===== src/rtl/clock_pkg.sv =====
// ============================================================================
// clock_pkg : mode encodings and 7-segment font shared with the clock core
// Revision  : 1.0
// ============================================================================
`default_nettype none

package clock_pkg;

  typedef enum logic [2:0] {
    MODE_TIME       = 3'd0,
    MODE_EDIT_HOUR  = 3'd1,
    MODE_EDIT_MIN   = 3'd2,
    MODE_EDIT_MONTH = 3'd3,
    MODE_EDIT_DAY   = 3'd4
  } mode_t;

  localparam logic [6:0] SEG_0     = 7'h3F;
  localparam logic [6:0] SEG_1     = 7'h06;
  localparam logic [6:0] SEG_2     = 7'h5B;
  localparam logic [6:0] SEG_3     = 7'h4F;
  localparam logic [6:0] SEG_4     = 7'h66;
  localparam logic [6:0] SEG_5     = 7'h6D;
  localparam logic [6:0] SEG_6     = 7'h7D;
  localparam logic [6:0] SEG_7     = 7'h07;
  localparam logic [6:0] SEG_8     = 7'h7F;
  localparam logic [6:0] SEG_9     = 7'h6F;
  localparam logic [6:0] SEG_DASH  = 7'h40;
  localparam logic [6:0] SEG_BLANK = 7'h00;

  function automatic logic [6:0] seg_font(input logic [3:0] d);
    case (d)
      4'd0:    return SEG_0;
      4'd1:    return SEG_1;
      4'd2:    return SEG_2;
      4'd3:    return SEG_3;
      4'd4:    return SEG_4;
      4'd5:    return SEG_5;
      4'd6:    return SEG_6;
      4'd7:    return SEG_7;
      4'd8:    return SEG_8;
      4'd9:    return SEG_9;
      default: return SEG_BLANK;
    endcase
  endfunction

endpackage

`default_nettype wire


===== src/rtl/bin2bcd_2digit.sv =====
// ============================================================================
// bin2bcd_2digit : 6-bit binary to two BCD digits with range check
// Revision       : 1.0
// ============================================================================
`default_nettype none

module bin2bcd_2digit (
  input  logic [5:0] value,
  input  logic [5:0] lo,
  input  logic [5:0] hi,
  output logic [3:0] tens,
  output logic [3:0] units,
  output logic       dash
);

  // Largest multiple of ten not exceeding the value; remainder always fits 4 bits.
  always_comb begin
    tens  = 4'd0;
    units = value[3:0];
    for (int t = 1; t <= 6; t++) begin
      if (value >= 6'(10 * t)) begin
        tens  = 4'(t);
        units = 4'(value - 6'(10 * t));
      end
    end
  end

  assign dash = (value < lo) || (value > hi);

endmodule

`default_nettype wire


===== src/rtl/seg_scan_ctrl.sv =====
// ============================================================================
// seg_scan_ctrl : 4-digit multiplexed 7-segment scanner with edit-field blink
// Revision      : 1.0
// ============================================================================
`default_nettype none

module seg_scan_ctrl
  import clock_pkg::*;
#(
  parameter int SCAN_DIV     = 8,
  parameter int BLANK_CYCLES = 16,
  parameter int BLINK_W      = 14,
  parameter int HOLD_CYCLES  = 16384
) (
  input  logic       clock,
  input  logic       reset,
  input  logic [2:0] mode,
  input  logic       run,
  input  logic       edit_pulse,
  input  logic [4:0] hour,
  input  logic [5:0] minute,
  input  logic [5:0] second,
  input  logic [3:0] month,
  input  logic [4:0] day,
  output logic [6:0] seg,
  output logic       dp,
  output logic [3:0] dig_en
);

  localparam int                  HOLD_W    = $clog2(HOLD_CYCLES + 1);
  localparam logic [HOLD_W-1:0]   HOLD_INIT = HOLD_W'(HOLD_CYCLES);
  localparam logic [SCAN_DIV-1:0] BLANK_LIM = SCAN_DIV'(BLANK_CYCLES);

  logic [SCAN_DIV-1:0] slot_cnt, slot_nxt;
  logic [1:0]          idx, idx_nxt;
  logic [BLINK_W-1:0]  blink_cnt;
  logic [HOLD_W-1:0]   hold_cnt;
  logic [2:0]          mode_q;
  logic [4:0]          snap_hour;
  logic [5:0]          snap_minute;
  logic [5:0]          snap_second;
  logic [3:0]          snap_month;
  logic [4:0]          snap_day;

  logic       slot_wrap, frame_wrap, slot_start;
  logic       is_date, edit_left, edit_right, blink_off;
  logic [5:0] left_val, right_val, left_lo, left_hi, right_lo, right_hi;
  logic [3:0] l_tens, l_units, r_tens, r_units;
  logic       l_dash, r_dash;
  logic [6:0] seg_d;
  logic       dp_d;
  logic       unused_sec;

  assign slot_wrap  = &slot_cnt;
  assign frame_wrap = slot_wrap && (idx == 2'd3);
  assign slot_start = (slot_cnt == '0);
  assign slot_nxt   = slot_cnt + SCAN_DIV'(1);
  assign idx_nxt    = slot_wrap ? idx + 2'd1 : idx;
  assign unused_sec = ^snap_second[5:1];

  always_ff @(posedge clock or negedge reset) begin
    if (!reset) begin
      slot_cnt  <= '0;
      idx       <= 2'd0;
      blink_cnt <= '0;
    end else begin
      slot_cnt  <= slot_nxt;
      idx       <= idx_nxt;
      blink_cnt <= blink_cnt + BLINK_W'(1);
    end
  end

  // A pulse always reloads, even on the cycle the mode changes.
  always_ff @(posedge clock or negedge reset) begin
    if (!reset) begin
      hold_cnt <= '0;
      mode_q   <= 3'd0;
    end else begin
      mode_q <= mode;
      if (edit_pulse)
        hold_cnt <= HOLD_INIT;
      else if (mode != mode_q)
        hold_cnt <= '0;
      else if (hold_cnt != '0)
        hold_cnt <= hold_cnt - HOLD_W'(1);
    end
  end

  always_ff @(posedge clock or negedge reset) begin
    if (!reset) begin
      snap_hour   <= '0;
      snap_minute <= '0;
      snap_second <= '0;
      snap_month  <= '0;
      snap_day    <= '0;
    end else if (frame_wrap) begin
      snap_hour   <= hour;
      snap_minute <= minute;
      snap_second <= second;
      snap_month  <= month;
      snap_day    <= day;
    end
  end

  assign is_date   = (mode == MODE_EDIT_MONTH) || (mode == MODE_EDIT_DAY);
  assign left_val  = is_date ? {2'b00, snap_month} : {1'b0, snap_hour};
  assign left_lo   = is_date ? 6'd1 : 6'd0;
  assign left_hi   = is_date ? 6'd12 : 6'd23;
  assign right_val = is_date ? {1'b0, snap_day} : snap_minute;
  assign right_lo  = is_date ? 6'd1 : 6'd0;
  assign right_hi  = is_date ? 6'd31 : 6'd59;

  bin2bcd_2digit u_left (
    .value (left_val),
    .lo    (left_lo),
    .hi    (left_hi),
    .tens  (l_tens),
    .units (l_units),
    .dash  (l_dash)
  );

  bin2bcd_2digit u_right (
    .value (right_val),
    .lo    (right_lo),
    .hi    (right_hi),
    .tens  (r_tens),
    .units (r_units),
    .dash  (r_dash)
  );

  assign edit_left  = (mode == MODE_EDIT_HOUR) || (mode == MODE_EDIT_MONTH);
  assign edit_right = (mode == MODE_EDIT_MIN) || (mode == MODE_EDIT_DAY);
  assign blink_off  = blink_cnt[BLINK_W-1] && (hold_cnt == '0);

  always_comb begin
    seg_d = SEG_BLANK;
    dp_d  = 1'b0;
    if (mode <= MODE_EDIT_DAY) begin
      case (idx)
        2'd3:    seg_d = l_dash ? SEG_DASH : seg_font(l_tens);
        2'd2:    seg_d = l_dash ? SEG_DASH : seg_font(l_units);
        2'd1:    seg_d = r_dash ? SEG_DASH : seg_font(r_tens);
        default: seg_d = r_dash ? SEG_DASH : seg_font(r_units);
      endcase
      if (blink_off && ((edit_left && idx[1]) || (edit_right && !idx[1])))
        seg_d = SEG_BLANK;
      if (idx == 2'd2)
        dp_d = (mode == MODE_TIME) ? (snap_second[0] & run) : 1'b1;
    end
  end

  // seg/dp latch only on the first cycle of a slot, well inside the blank window.
  always_ff @(posedge clock or negedge reset) begin
    if (!reset) begin
      seg    <= SEG_BLANK;
      dp     <= 1'b0;
      dig_en <= 4'b0000;
    end else begin
      dig_en <= (slot_nxt < BLANK_LIM) ? 4'b0000 : (4'b0001 << idx_nxt);
      if (slot_start) begin
        seg <= seg_d;
        dp  <= dp_d;
      end
    end
  end

endmodule

`default_nettype wire


===== config.mk =====
export PLATFORM = ihp-sg13g2
export DESIGN_NAME = seg_scan_ctrl
export DESIGN_NICKNAME = d
export VERILOG_FILES = /design/src/rtl/clock_pkg.sv /design/src/rtl/bin2bcd_2digit.sv /design/src/rtl/seg_scan_ctrl.sv
export SDC_FILE = /design/constraint.sdc
export NUM_CORES = 1
export LEC_CHECK = 0
export BUFFER_PORTS_ARGS = -buffer_cell sg13g2_buf_2
export CELL_PAD_IN_SITES_DETAIL_PLACEMENT = 1
export CELL_PAD_IN_SITES_GLOBAL_PLACEMENT = 1
export CORE_MARGIN = 24
export CORE_UTILIZATION = 52
export DETAILED_ROUTE_END_ITERATION = 10
export PLACE_DENSITY = 0.86
export SYNTH_ARGS = -nofsm -noshare
export SYNTH_HDL_FRONTEND = slang
export SYNTH_SLANG_ARGS = --single-unit

===== constraint.sdc =====
create_clock -name clock -period 4.4 [get_ports clock]
set_input_delay 0.66 -clock clock [delete_from_list [all_inputs] [get_ports clock]]
set_output_delay 0.66 -clock clock [all_outputs]
set_load 0.01 [all_outputs]

==> results.cfg, run 1 <==
[floorplan]
start_util_pct = 54.3
die_x_um = 178
row_count = 33
coreArea_mm2 = 0.0162
tap_cells = 0
pin_count = 45
die_y_um = 178
die-area_mm2 = 0.0318

[sta]
slew_headroom_pct = 80.2
fin_tns_setup_ns = 0
drv_fanout = 1
fin_worst_skew_ns = 0.00585
max_freq_mhz = 344
finalHoldViolCount = 0
report.final.slew_viol_count = 0
setup_viol_count_final = 0
tightest_slew_ns = 0.497
post-route-min-period_ns = 2.91
rsz0062_at_grt = no
fin_crit_sh_pct = 66.0

[min_path]
hold_path_class = reg -> reg
hp-start = blink_cnt[5]
hold_path_end = blink_cnt[5]
hold_depth = 1

[power_and_ir_drop]
power_density_mw_per_mm2 = 167
leakage_nw = 414
ir_worst_vdd_mv = 3.11

[clocking]
clock_latency_ns = 0.33
cts_buffers = 17
clock-sinks = 75
cts_resized = 0
cts_root_buf = buf_4
clk_pin_slew_ns = 0.03
postCtsHoldBufs = 0
cts_max_level = 4
cts_tree = built
clockBufferDepth = 2
cts_setup_buffers = 0

[cells_and_area]
layout_commonest_cell = dfrbpq_1
syn_to_final_growth_pct = 5.12
multi_input_area_mm2 = 0.00440
nFillCells = 1130
n_antenna_cell = 0
layout.nets = 643
drive_above_1_share_pct = 12.2
stdcell_count = 613
final_cell_mix = dfrbpq_1 (75), nand2_1 (56), nor2_1 (46), buf_1 (41)
seq_area_mm2 = 0.00367

[critical_path]
rr_endpoint = seg[2]
crit_path_top_delay_cell = a221oi_1
critical_path_class = in -> reg
required_ns = 4.60
crit_path_end_kind = register
worstPathArrival_ns = 3.11
path_cells = buf_2, buf_1, buf_1, nand3b_1, o21ai_1, a221oi_1, buf_1, xnor2_1, a221oi_1, a221oi_1, nand3_1, a221oi_1, o21ai_1
critPathMaxStageDelay_ns = 0.42
ff2ff_setup_slack_ns = 2.11
cp_max_fo = 8
crit_top_cell = a221oi_1
cp-start-kind = input port
cp_top_family = compound AO/OA/AOI/OAI gates
r2r_start = snap_day[2]
r2r_cells = 10
path_buf_inv = 4

[global_route]
gr-total-overflow = 0
grt_pass1_vias = 4286
antenna_found_initial = 0
grt_usage_pct = 7.95
grt_pass1_wl_mm = 29.1
grt_start_max_net_pins = 17

[synth]
yosysUniqueCellTypes = 38
syn_inst = 550
ys_seq_area_share_pct = 41.7
synth_area_mm2 = 0.00882
yosysWarnings = 1
avgSynthCellArea_um2 = 16.0
synth_nets = 583
ys_ff_latch = 75
ys.flop_type = dfrbpq_1

[status]
failed_checks = max-fanout violations
status = finished with violations

[placement]
dp.cells = 591
place_congestion = 0.459
io_buffers = 39
dp_hpwl_mm = 14.2

[routing]
dr_wl_metal4_um = 741
vias = 4124
drc = 0
detail_route.wirelength.metal2_mm = 10.5
routed-wl-metal3_mm = 6.87
routed_wirelength_mm = 18.1
detail_route.first_pass.iterations = 4
avgRoutedWirePerCell_um = 29.6
viasPerCell = 6.73
postRouteAntennaNets = 0
drt_iter0_markers = 259
dr.max_layer_used = Metal4

[run]
cap_violations = 0
[stage by stage]
stage / utilization (%) / hold slack (ns) / power, mW / setup WS, ns / area [um2]
floorplan: - / 0.256 / 1.06 / 2.24 / 8820
global placement: 54.5 / 0.267 / 1.09 / 1.38 / 8850
detailed placement: 54.5 / 0.270 / 1.10 / 1.29 / 8850
CTS: 57.1 / 0.285 / 1.56 / 1.58 / 9270
global route: 57.1 / 0.301 / 1.61 / 1.31 / 9270
finish: 57.1 / 0.279 / 1.55 / 1.49 / 9270
[registers in the layout (all words and copies together) (netlist names)]
register	cells
idx	2
snap_day	5
slot_cnt	8
hold_cnt	15
snap_minute	6
snap_hour	5
seg	7
blink_cnt	14
dig_en	4
dp	1
mode_q	3
snap_month	4
snap_second	1
[per-layer routing]
metal	vias to the layer above	global-route usage (%)
Metal5	-	0
Metal4	0	0.143
Metal3	108	10.8
Metal2	1916	22.2
Metal1	2100	-
[worst max-delay path by stage]
stage | startpoint | end | slack (ns) | cells past startpoint
2_1_floorplan | mode[2] | seg[6] | 2.24 | 14
3_3_place_gp | mode[2] | seg[6] | 1.38 | 13
3_5_place_dp | mode[2] | seg[2] | 1.29 | 13
4_1_cts | mode[2] | seg[2] | 1.58 | 13
5_1_grt | mode[2] | seg[2] | 1.31 | 13
6_report | mode[2] | seg[2] | 1.49 | 13
[cells in the mapped netlist (all sizes together), types with 6 or more instances]
cell type	count	area share (%)
a21oi	28	2.9
nand2b	18	1.9
buf	39	7.0
dfrbpq	75	42
nand2	57	4.7
nand3	19	2.0
nor2	48	4.0
xnor2	25	4.1
mux2	17	3.5
a21o	9	1.3
and2	12	1.2
and3	14	2.0
nand3b	9	1.3
xor2	15	2.5
nor4	8	1.4
or2	6	0.62
o21ai	39	4.0
or3	7	1.0
a22oi	11	1.4
nor2b	11	1.1
inv	22	1.4
nor3	27	3.4
a221oi	29	4.8
[logic make-up (layout without fill, tap and decap cells)]
logic type / count (synthesis) / after routing / share of synthesized area, %
xor+xnor: 40 / 40 / 6.59
mux: 17 / 17 / 3.52
buf+inv: 61 / 124 / 8.42
flops: 75 / 75 / 41.7
compound gates: 116 / 116 / 14.4
simple gates: 241 / 241 / 25.4
[cell type report]
cell class | count | area share, %
Clock inverter | 5 | 0.294
Clock buffer | 17 | 4.23
Sequential cell | 75 | 39.6
Timing Repair Buffer | 80 | 7.03
Multi-Input combinational cell | 414 | 47.5
Inverter | 22 | 1.33
[power by group]
group | internal, mW | total [mW] | switching [mW]
combinational | 0.0682 | 0.165 | 0.0969
clock | 0.277 | 0.458 | 0.181
sequential | 0.922 | 0.928 | 0.00624
total | 1.27 | 1.55 | 0.284
Power figures use the tool's default switching activity.
==> inputs of run 2 (changes only) <==
- CORE_UTILIZATION: 52 -> 49
- PLACE_DENSITY: 0.86 -> 0.82
- clock period: 4.4 -> 3 ns (I/O delays scaled with it)
==> results.cfg, run 2 (synthesized netlist as in run 1, its figures left out) <==
[status]
status = finished with violations
failed_checks = max-fanout violations

[sta]
drv_fanout = 1
rsz0062_at_grt = no
fin_crit_sh_pct = 82.0
slew_headroom_pct = 78.1
fin_tns_setup_ns = 0
setup_viol_count_final = 0
tightest_slew_ns = 0.550
post-route-min-period_ns = 2.46
max_freq_mhz = 406
report.final.slew_viol_count = 0
finalHoldViolCount = 0
fin_worst_skew_ns = 0.00526

[global_route]
grt_pass1_wl_mm = 28.7
grt_start_max_net_pins = 17
grt_usage_pct = 7.37
gr-total-overflow = 0
antenna_found_initial = 0
grt_pass1_vias = 4373

[power_and_ir_drop]
seq_power_share_pct = 59.6
ir_worst_vdd_mv = 3.27
power_density_mw_per_mm2 = 245
clockPowerShare_pct = 30.0
p_total_mw = 2.28
leakage_nw = 480
p_int_mw = 1.86
switchingPower_mw = 0.424
sw_frac_of_total_pct = 18.6
pwr-share-comb_pct = 10.4

[critical_path]
required_ns = 3.21
critical_path_class = in -> reg
cp_max_fo = 8
cp-start-kind = input port
crit_path_end_kind = register
worstPathArrival_ns = 2.67

[routing]
vias = 4197
viasPerCell = 6.79
detail_route.first_pass.iterations = 4
avgRoutedWirePerCell_um = 28.6
routed_wirelength_mm = 17.7
postRouteAntennaNets = 0
drt_iter0_markers = 214
drc = 0

[cells_and_area]
drive_above_1_share_pct = 12.1
n_antenna_cell = 0
top_regs = hold_cnt: 15 flops, blink_cnt: 14 flops, slot_cnt: 8 flops
largest_reg_flops = 15
final_cell_mix = dfrbpq_1 (75), nand2_1 (56), nor2_1 (46), buf_1 (46)
layout.nets = 648
seq_area_mm2 = 0.00367
top_register = hold_cnt
syn_to_final_growth_pct = 5.54
multi_input_area_mm2 = 0.00440
layout_commonest_cell = dfrbpq_1
nFillCells = 1169

[clocking]
clockBufferDepth = 2
cts_setup_buffers = 0
postCtsHoldBufs = 0
clock_latency_ns = 0.33
cts_tree = built
cts_max_level = 4
clock-sinks = 75
cts_resized = 0
cts_buffers = 17
cts_root_buf = buf_4
clk_pin_slew_ns = 0.04

[run]
cap_violations = 0

[min_path]
hold_path_class = in -> reg

[floorplan]
start_util_pct = 51.2
die_y_um = 182
die_x_um = 182
row_count = 34
die-area_mm2 = 0.0332
pin_count = 45
tap_cells = 0
coreArea_mm2 = 0.0172

[placement]
place_congestion = 0.500
dp_hpwl_mm = 13.8
io_buffers = 39
run 2: power by group through the flow:
stage,logic (mW),registers [mW],clock network (mW)
floorplan,0.183,1.38,0
global placement,0.227,1.37,0
detailed placement,0.236,1.37,0
CTS,0.237,1.36,0.703
global route,0.265,1.36,0.746
finish,0.237,1.36,0.685
run 2: metal layers:
metal	vias to the layer above	global-route usage (%)	share of wire (%)	wire length, um
Metal5	-	0	0.057	10
Metal1	2121	-	-	-
Metal4	2	0.107	3.1	554
Metal2	1984	19.3	55	9730
Metal3	90	11.0	42	7370
run 2: worst paths after layout:
| kind | startpoint | end | cells past startpoint | slack (ns) |
|---|---|---|---|---|
| worst max-delay path | mode[0] | seg[2] | 11 | 0.54 |
| worst min-delay path | mode[0] | mode_q[0] | 1 | 0.25 |
| worst max register to register | snap_minute[4] | seg[2] | 9 | 0.81 |
| worst min register to register | blink_cnt[5] | blink_cnt[5] | 1 | 0.28 |
| max in group asynchronous | reset | hold_cnt[9] | 4 | 1.85 |
| min in group asynchronous | reset | blink_cnt[8] | 1 | 0.37 |
run 2: critical path, stage by stage:
cell	delay [ns]
buf_2	0.09
buf_1	0.14
or2_1	0.21
nor2_2	0.11
a221oi_1	0.47
xnor2_1	0.19
a221oi_1	0.11
a221oi_1	0.38
nand3_1	0.24
a221oi_1	0.19
o21ai_1	0.08
run 2: final cells by class:
class	instances	share of cell area (%)
Multi-Input combinational cell	414	47.3
Timing Repair Buffer	85	7.39
Inverter	22	1.33
Clock inverter	5	0.293
Sequential cell	75	39.5
Clock buffer	17	4.21
run 2: metrics by stage:
step	instances	instance area [um2]	hold WS (ns)	setup slack (ns)	util [%]
final	618	9300	0.249	0.539	54.1
after global routing	618	9300	0.225	0.386	54.1
after CTS	618	9300	0.236	0.618	54.1
after detailed placement	596	8890	0.277	0.267	51.6
after global placement	596	8890	0.266	0.336	51.6
after floorplan	550	8820	0.256	1.05	-
==> inputs of run 3 (changes only) <==
- ABC_AREA: default -> 1
- CORE_UTILIZATION: 49 -> 46
- PLACE_DENSITY: 0.82 -> 0.8
- clock period: 3 -> 2.4 ns (I/O delays scaled with it)
==> results.cfg, run 3 <==
[placement]
place_congestion = 0.508
io_buffers = 39
dpl_worst_slack_ns = 0.0412
dp_hpwl_mm = 10.6
dp.cells = 563

[power_and_ir_drop]
ir_worst_vdd_mv = 7.19
sw_frac_of_total_pct = 19.9
seq_power_share_pct = 59.1
p_int_mw = 2.36
clockPowerShare_pct = 29.0
pwr-share-comb_pct = 12.0
leakage_nw = 420
switchingPower_mw = 0.587
power_density_mw_per_mm2 = 358
p_total_mw = 2.95

[floorplan]
row_count = 32
tap_cells = 0
start_util_pct = 48.3
die_y_um = 175
coreArea_mm2 = 0.0153
pin_count = 45
die_x_um = 175
die-area_mm2 = 0.0306

[critical_path]
crit_start = hold_cnt[0]
crit_top_cell = nor2_2
required_ns = 2.61
cp-start-kind = register
cp_max_fo = 8
worstPathArrival_ns = 2.32
ff2ff_setup_slack_ns = 0.29
rr_endpoint = seg[2]
critical_path_class = reg -> reg
r2r_cells = 18
crit_path_end_kind = register
crit_path_top_delay_cell = nand2b_1
critPathMaxStageDelay_ns = 0.23
r2r_start = hold_cnt[0]
path_cells = nor2_2, nand2b_2, nor2_2, nand2b_2, nor2_2, nand2b_1, nor2_1, nand2_1, nor2_1, nand2b_1, nor2_2, nand2_1, nor2_1, nand2b_1, nor3_1, a21oi_2, o21ai_1, o21ai_1

[synth]
ys_ff_latch = 75
synth_area_leaders = dfrbpq_1 (50%), nand2_1 (9.3%), nor2_1 (5.6%)
synth.most_common_cell = nand2_1
yosys.area.top_type_share_pct = 49.6
yosys-top-cells-count = nand2_1 (95), dfrbpq_1 (75), inv_1 (65)
yosysWarnings = 1
synth_nets = 542
yosysUniqueCellTypes = 30
syn_inst = 509
avgSynthCellArea_um2 = 14.6
synth_area_mm2 = 0.00741
ys_seq_area_share_pct = 49.6
ys.flop_type = dfrbpq_1
synth_top_area_cell = dfrbpq_1

[status]
failed_checks = max-fanout violations
status = finished with violations

[min_path]
hold_depth = 1
hp-start = mode[2]
hold_path_class = in -> reg
hold_path_end = mode_q[2]

[clocking]
postCtsHoldBufs = 0
cts_resized = 0
clockBufferDepth = 2
cts_setup_buffers = 0
cts_max_level = 4
cts_root_buf = buf_4
cts_tree = built
clock-sinks = 75
cts_buffers = 17
clk_pin_slew_ns = 0.04
clock_latency_ns = 0.33

[sta]
rsz0062_at_grt = no
slew_headroom_pct = 86.2
fin_worst_skew_ns = 0.00594
holdWs_ns = 0.161
max_freq_mhz = 474
setup_viol_count_final = 0
post-route-min-period_ns = 2.11
report.final.slew_viol_count = 0
finalHoldViolCount = 0
drv_fanout = 1
fin_tns_setup_ns = 0
worst_slack_ns = 0.290
tightest_slew_ns = 0.346
fin_crit_sh_pct = 87.9

[routing]
routed-wl-metal3_mm = 6.17
dr_wl_metal4_um = 166
viasPerCell = 5.80
detail_route.first_pass.iterations = 4
vias = 3391
drc = 0
routed_wirelength_mm = 13.4
avgRoutedWirePerCell_um = 22.8
drt_iter0_markers = 117
detail_route.wirelength.metal2_mm = 7.03
postRouteAntennaNets = 0

[global_route]
grt_start_max_net_pins = 17
grt_pass1_vias = 3625
grt_usage_pct = 6.14
antenna_found_initial = 0
gr-total-overflow = 0
grt_pass1_wl_mm = 22.1

[cells_and_area]
layout_commonest_cell = nand2_1
nFillCells = 1089
final_cell_mix = nand2_1 (95), dfrbpq_1 (75), inv_1 (70), nor2_1 (57), a21oi_1 (44)
syn_to_final_growth_pct = 11.4
drive_above_1_share_pct = 15.4
n_antenna_cell = 0
stdcell_count = 585
layout.nets = 615
largest_reg_flops = 15
top_register = hold_cnt
top_regs = hold_cnt: 15 flops, blink_cnt: 14 flops, slot_cnt: 8 flops

[run]
cap_violations = 0
## run 3: changes by cell type after synthesis, moves of 11 or more
| cell | delta |
|---|---|
| a21oi_1 | +17 |
| and2_1 | -11 |
| nand2_2 | +14 |
| xnor2_1 | -12 |
| nor2_1 | +11 |
| inv_1 | +45 |
| and3_1 | -11 |
| o21ai_1 | -11 |
| a221oi_1 | -29 |
| nand2_1 | +39 |
## run 3: layout make-up
class                      count  area [um2]  share of cell area (%)
timing repair buffer          64         539                    6.53
clock buffer                  17         392                    4.75
inverter                      67         368                    4.46
multi-input combinational    357        3250                    39.4
clock inverter                 5        27.2                   0.330
sequential                    75        3670                    44.5
## run 3: cells by family (layout without fill, tap and decap cells)
kind of cell           count (synthesis)  in the layout  share of synthesized area (%)
buffers and inverters                 77            153                           6.52
AO/OA/AOI/OAI                         76             76                           9.48
flip-flops                            75             75                           49.6
AND/OR/NAND/NOR                      253            253                           28.6
XOR/XNOR                              22             22                           4.31
multiplexers                           6              6                           1.47
## run 3: layer usage
layer	part of all wire (%)	track usage, %
Metal2	53	14.8
Metal4	1.2	0
Metal5	0	0
Metal3	46	10.2
## run 3: worst max-delay path by stage
stage,cells past startpoint,slack [ns],endpoint
5_1_grt,18,0.01,seg[2]
4_1_cts,18,0.24,seg[2]
3_3_place_gp,17,0.19,seg[2]
3_5_place_dp,21,0.04,seg[3]
2_1_floorplan,18,0.53,seg[0]
6_report,18,0.29,seg[2]
## run 3: power by group through the flow
stage	Combinational (mW)	Sequential [mW]	Clock (mW)
final	0.353	1.74	0.854
after global routing	0.400	1.75	0.930
after CTS	0.356	1.74	0.872
after detailed placement	0.354	1.76	0
after global placement	0.339	1.76	0
after floorplan	0.242	1.76	0
## run 3: worst max-delay path, delay by kind of cell (launching register included)
family,cells,cell delay [ns]
flip-flops,1,0.20
AND/OR/NAND/NOR,15,1.48
AO/OA/AOI/OAI,3,0.30
## run 3: metrics by stage
| step | utilization, % | cell area (um2) |
|---|---|---|
| global placement | 51.1 | 7830 |
| floorplan | - | 7410 |
| detailed placement | 51.1 | 7830 |
| CTS | 53.8 | 8250 |
| global route | 53.8 | 8250 |
| finish | 53.8 | 8250 |
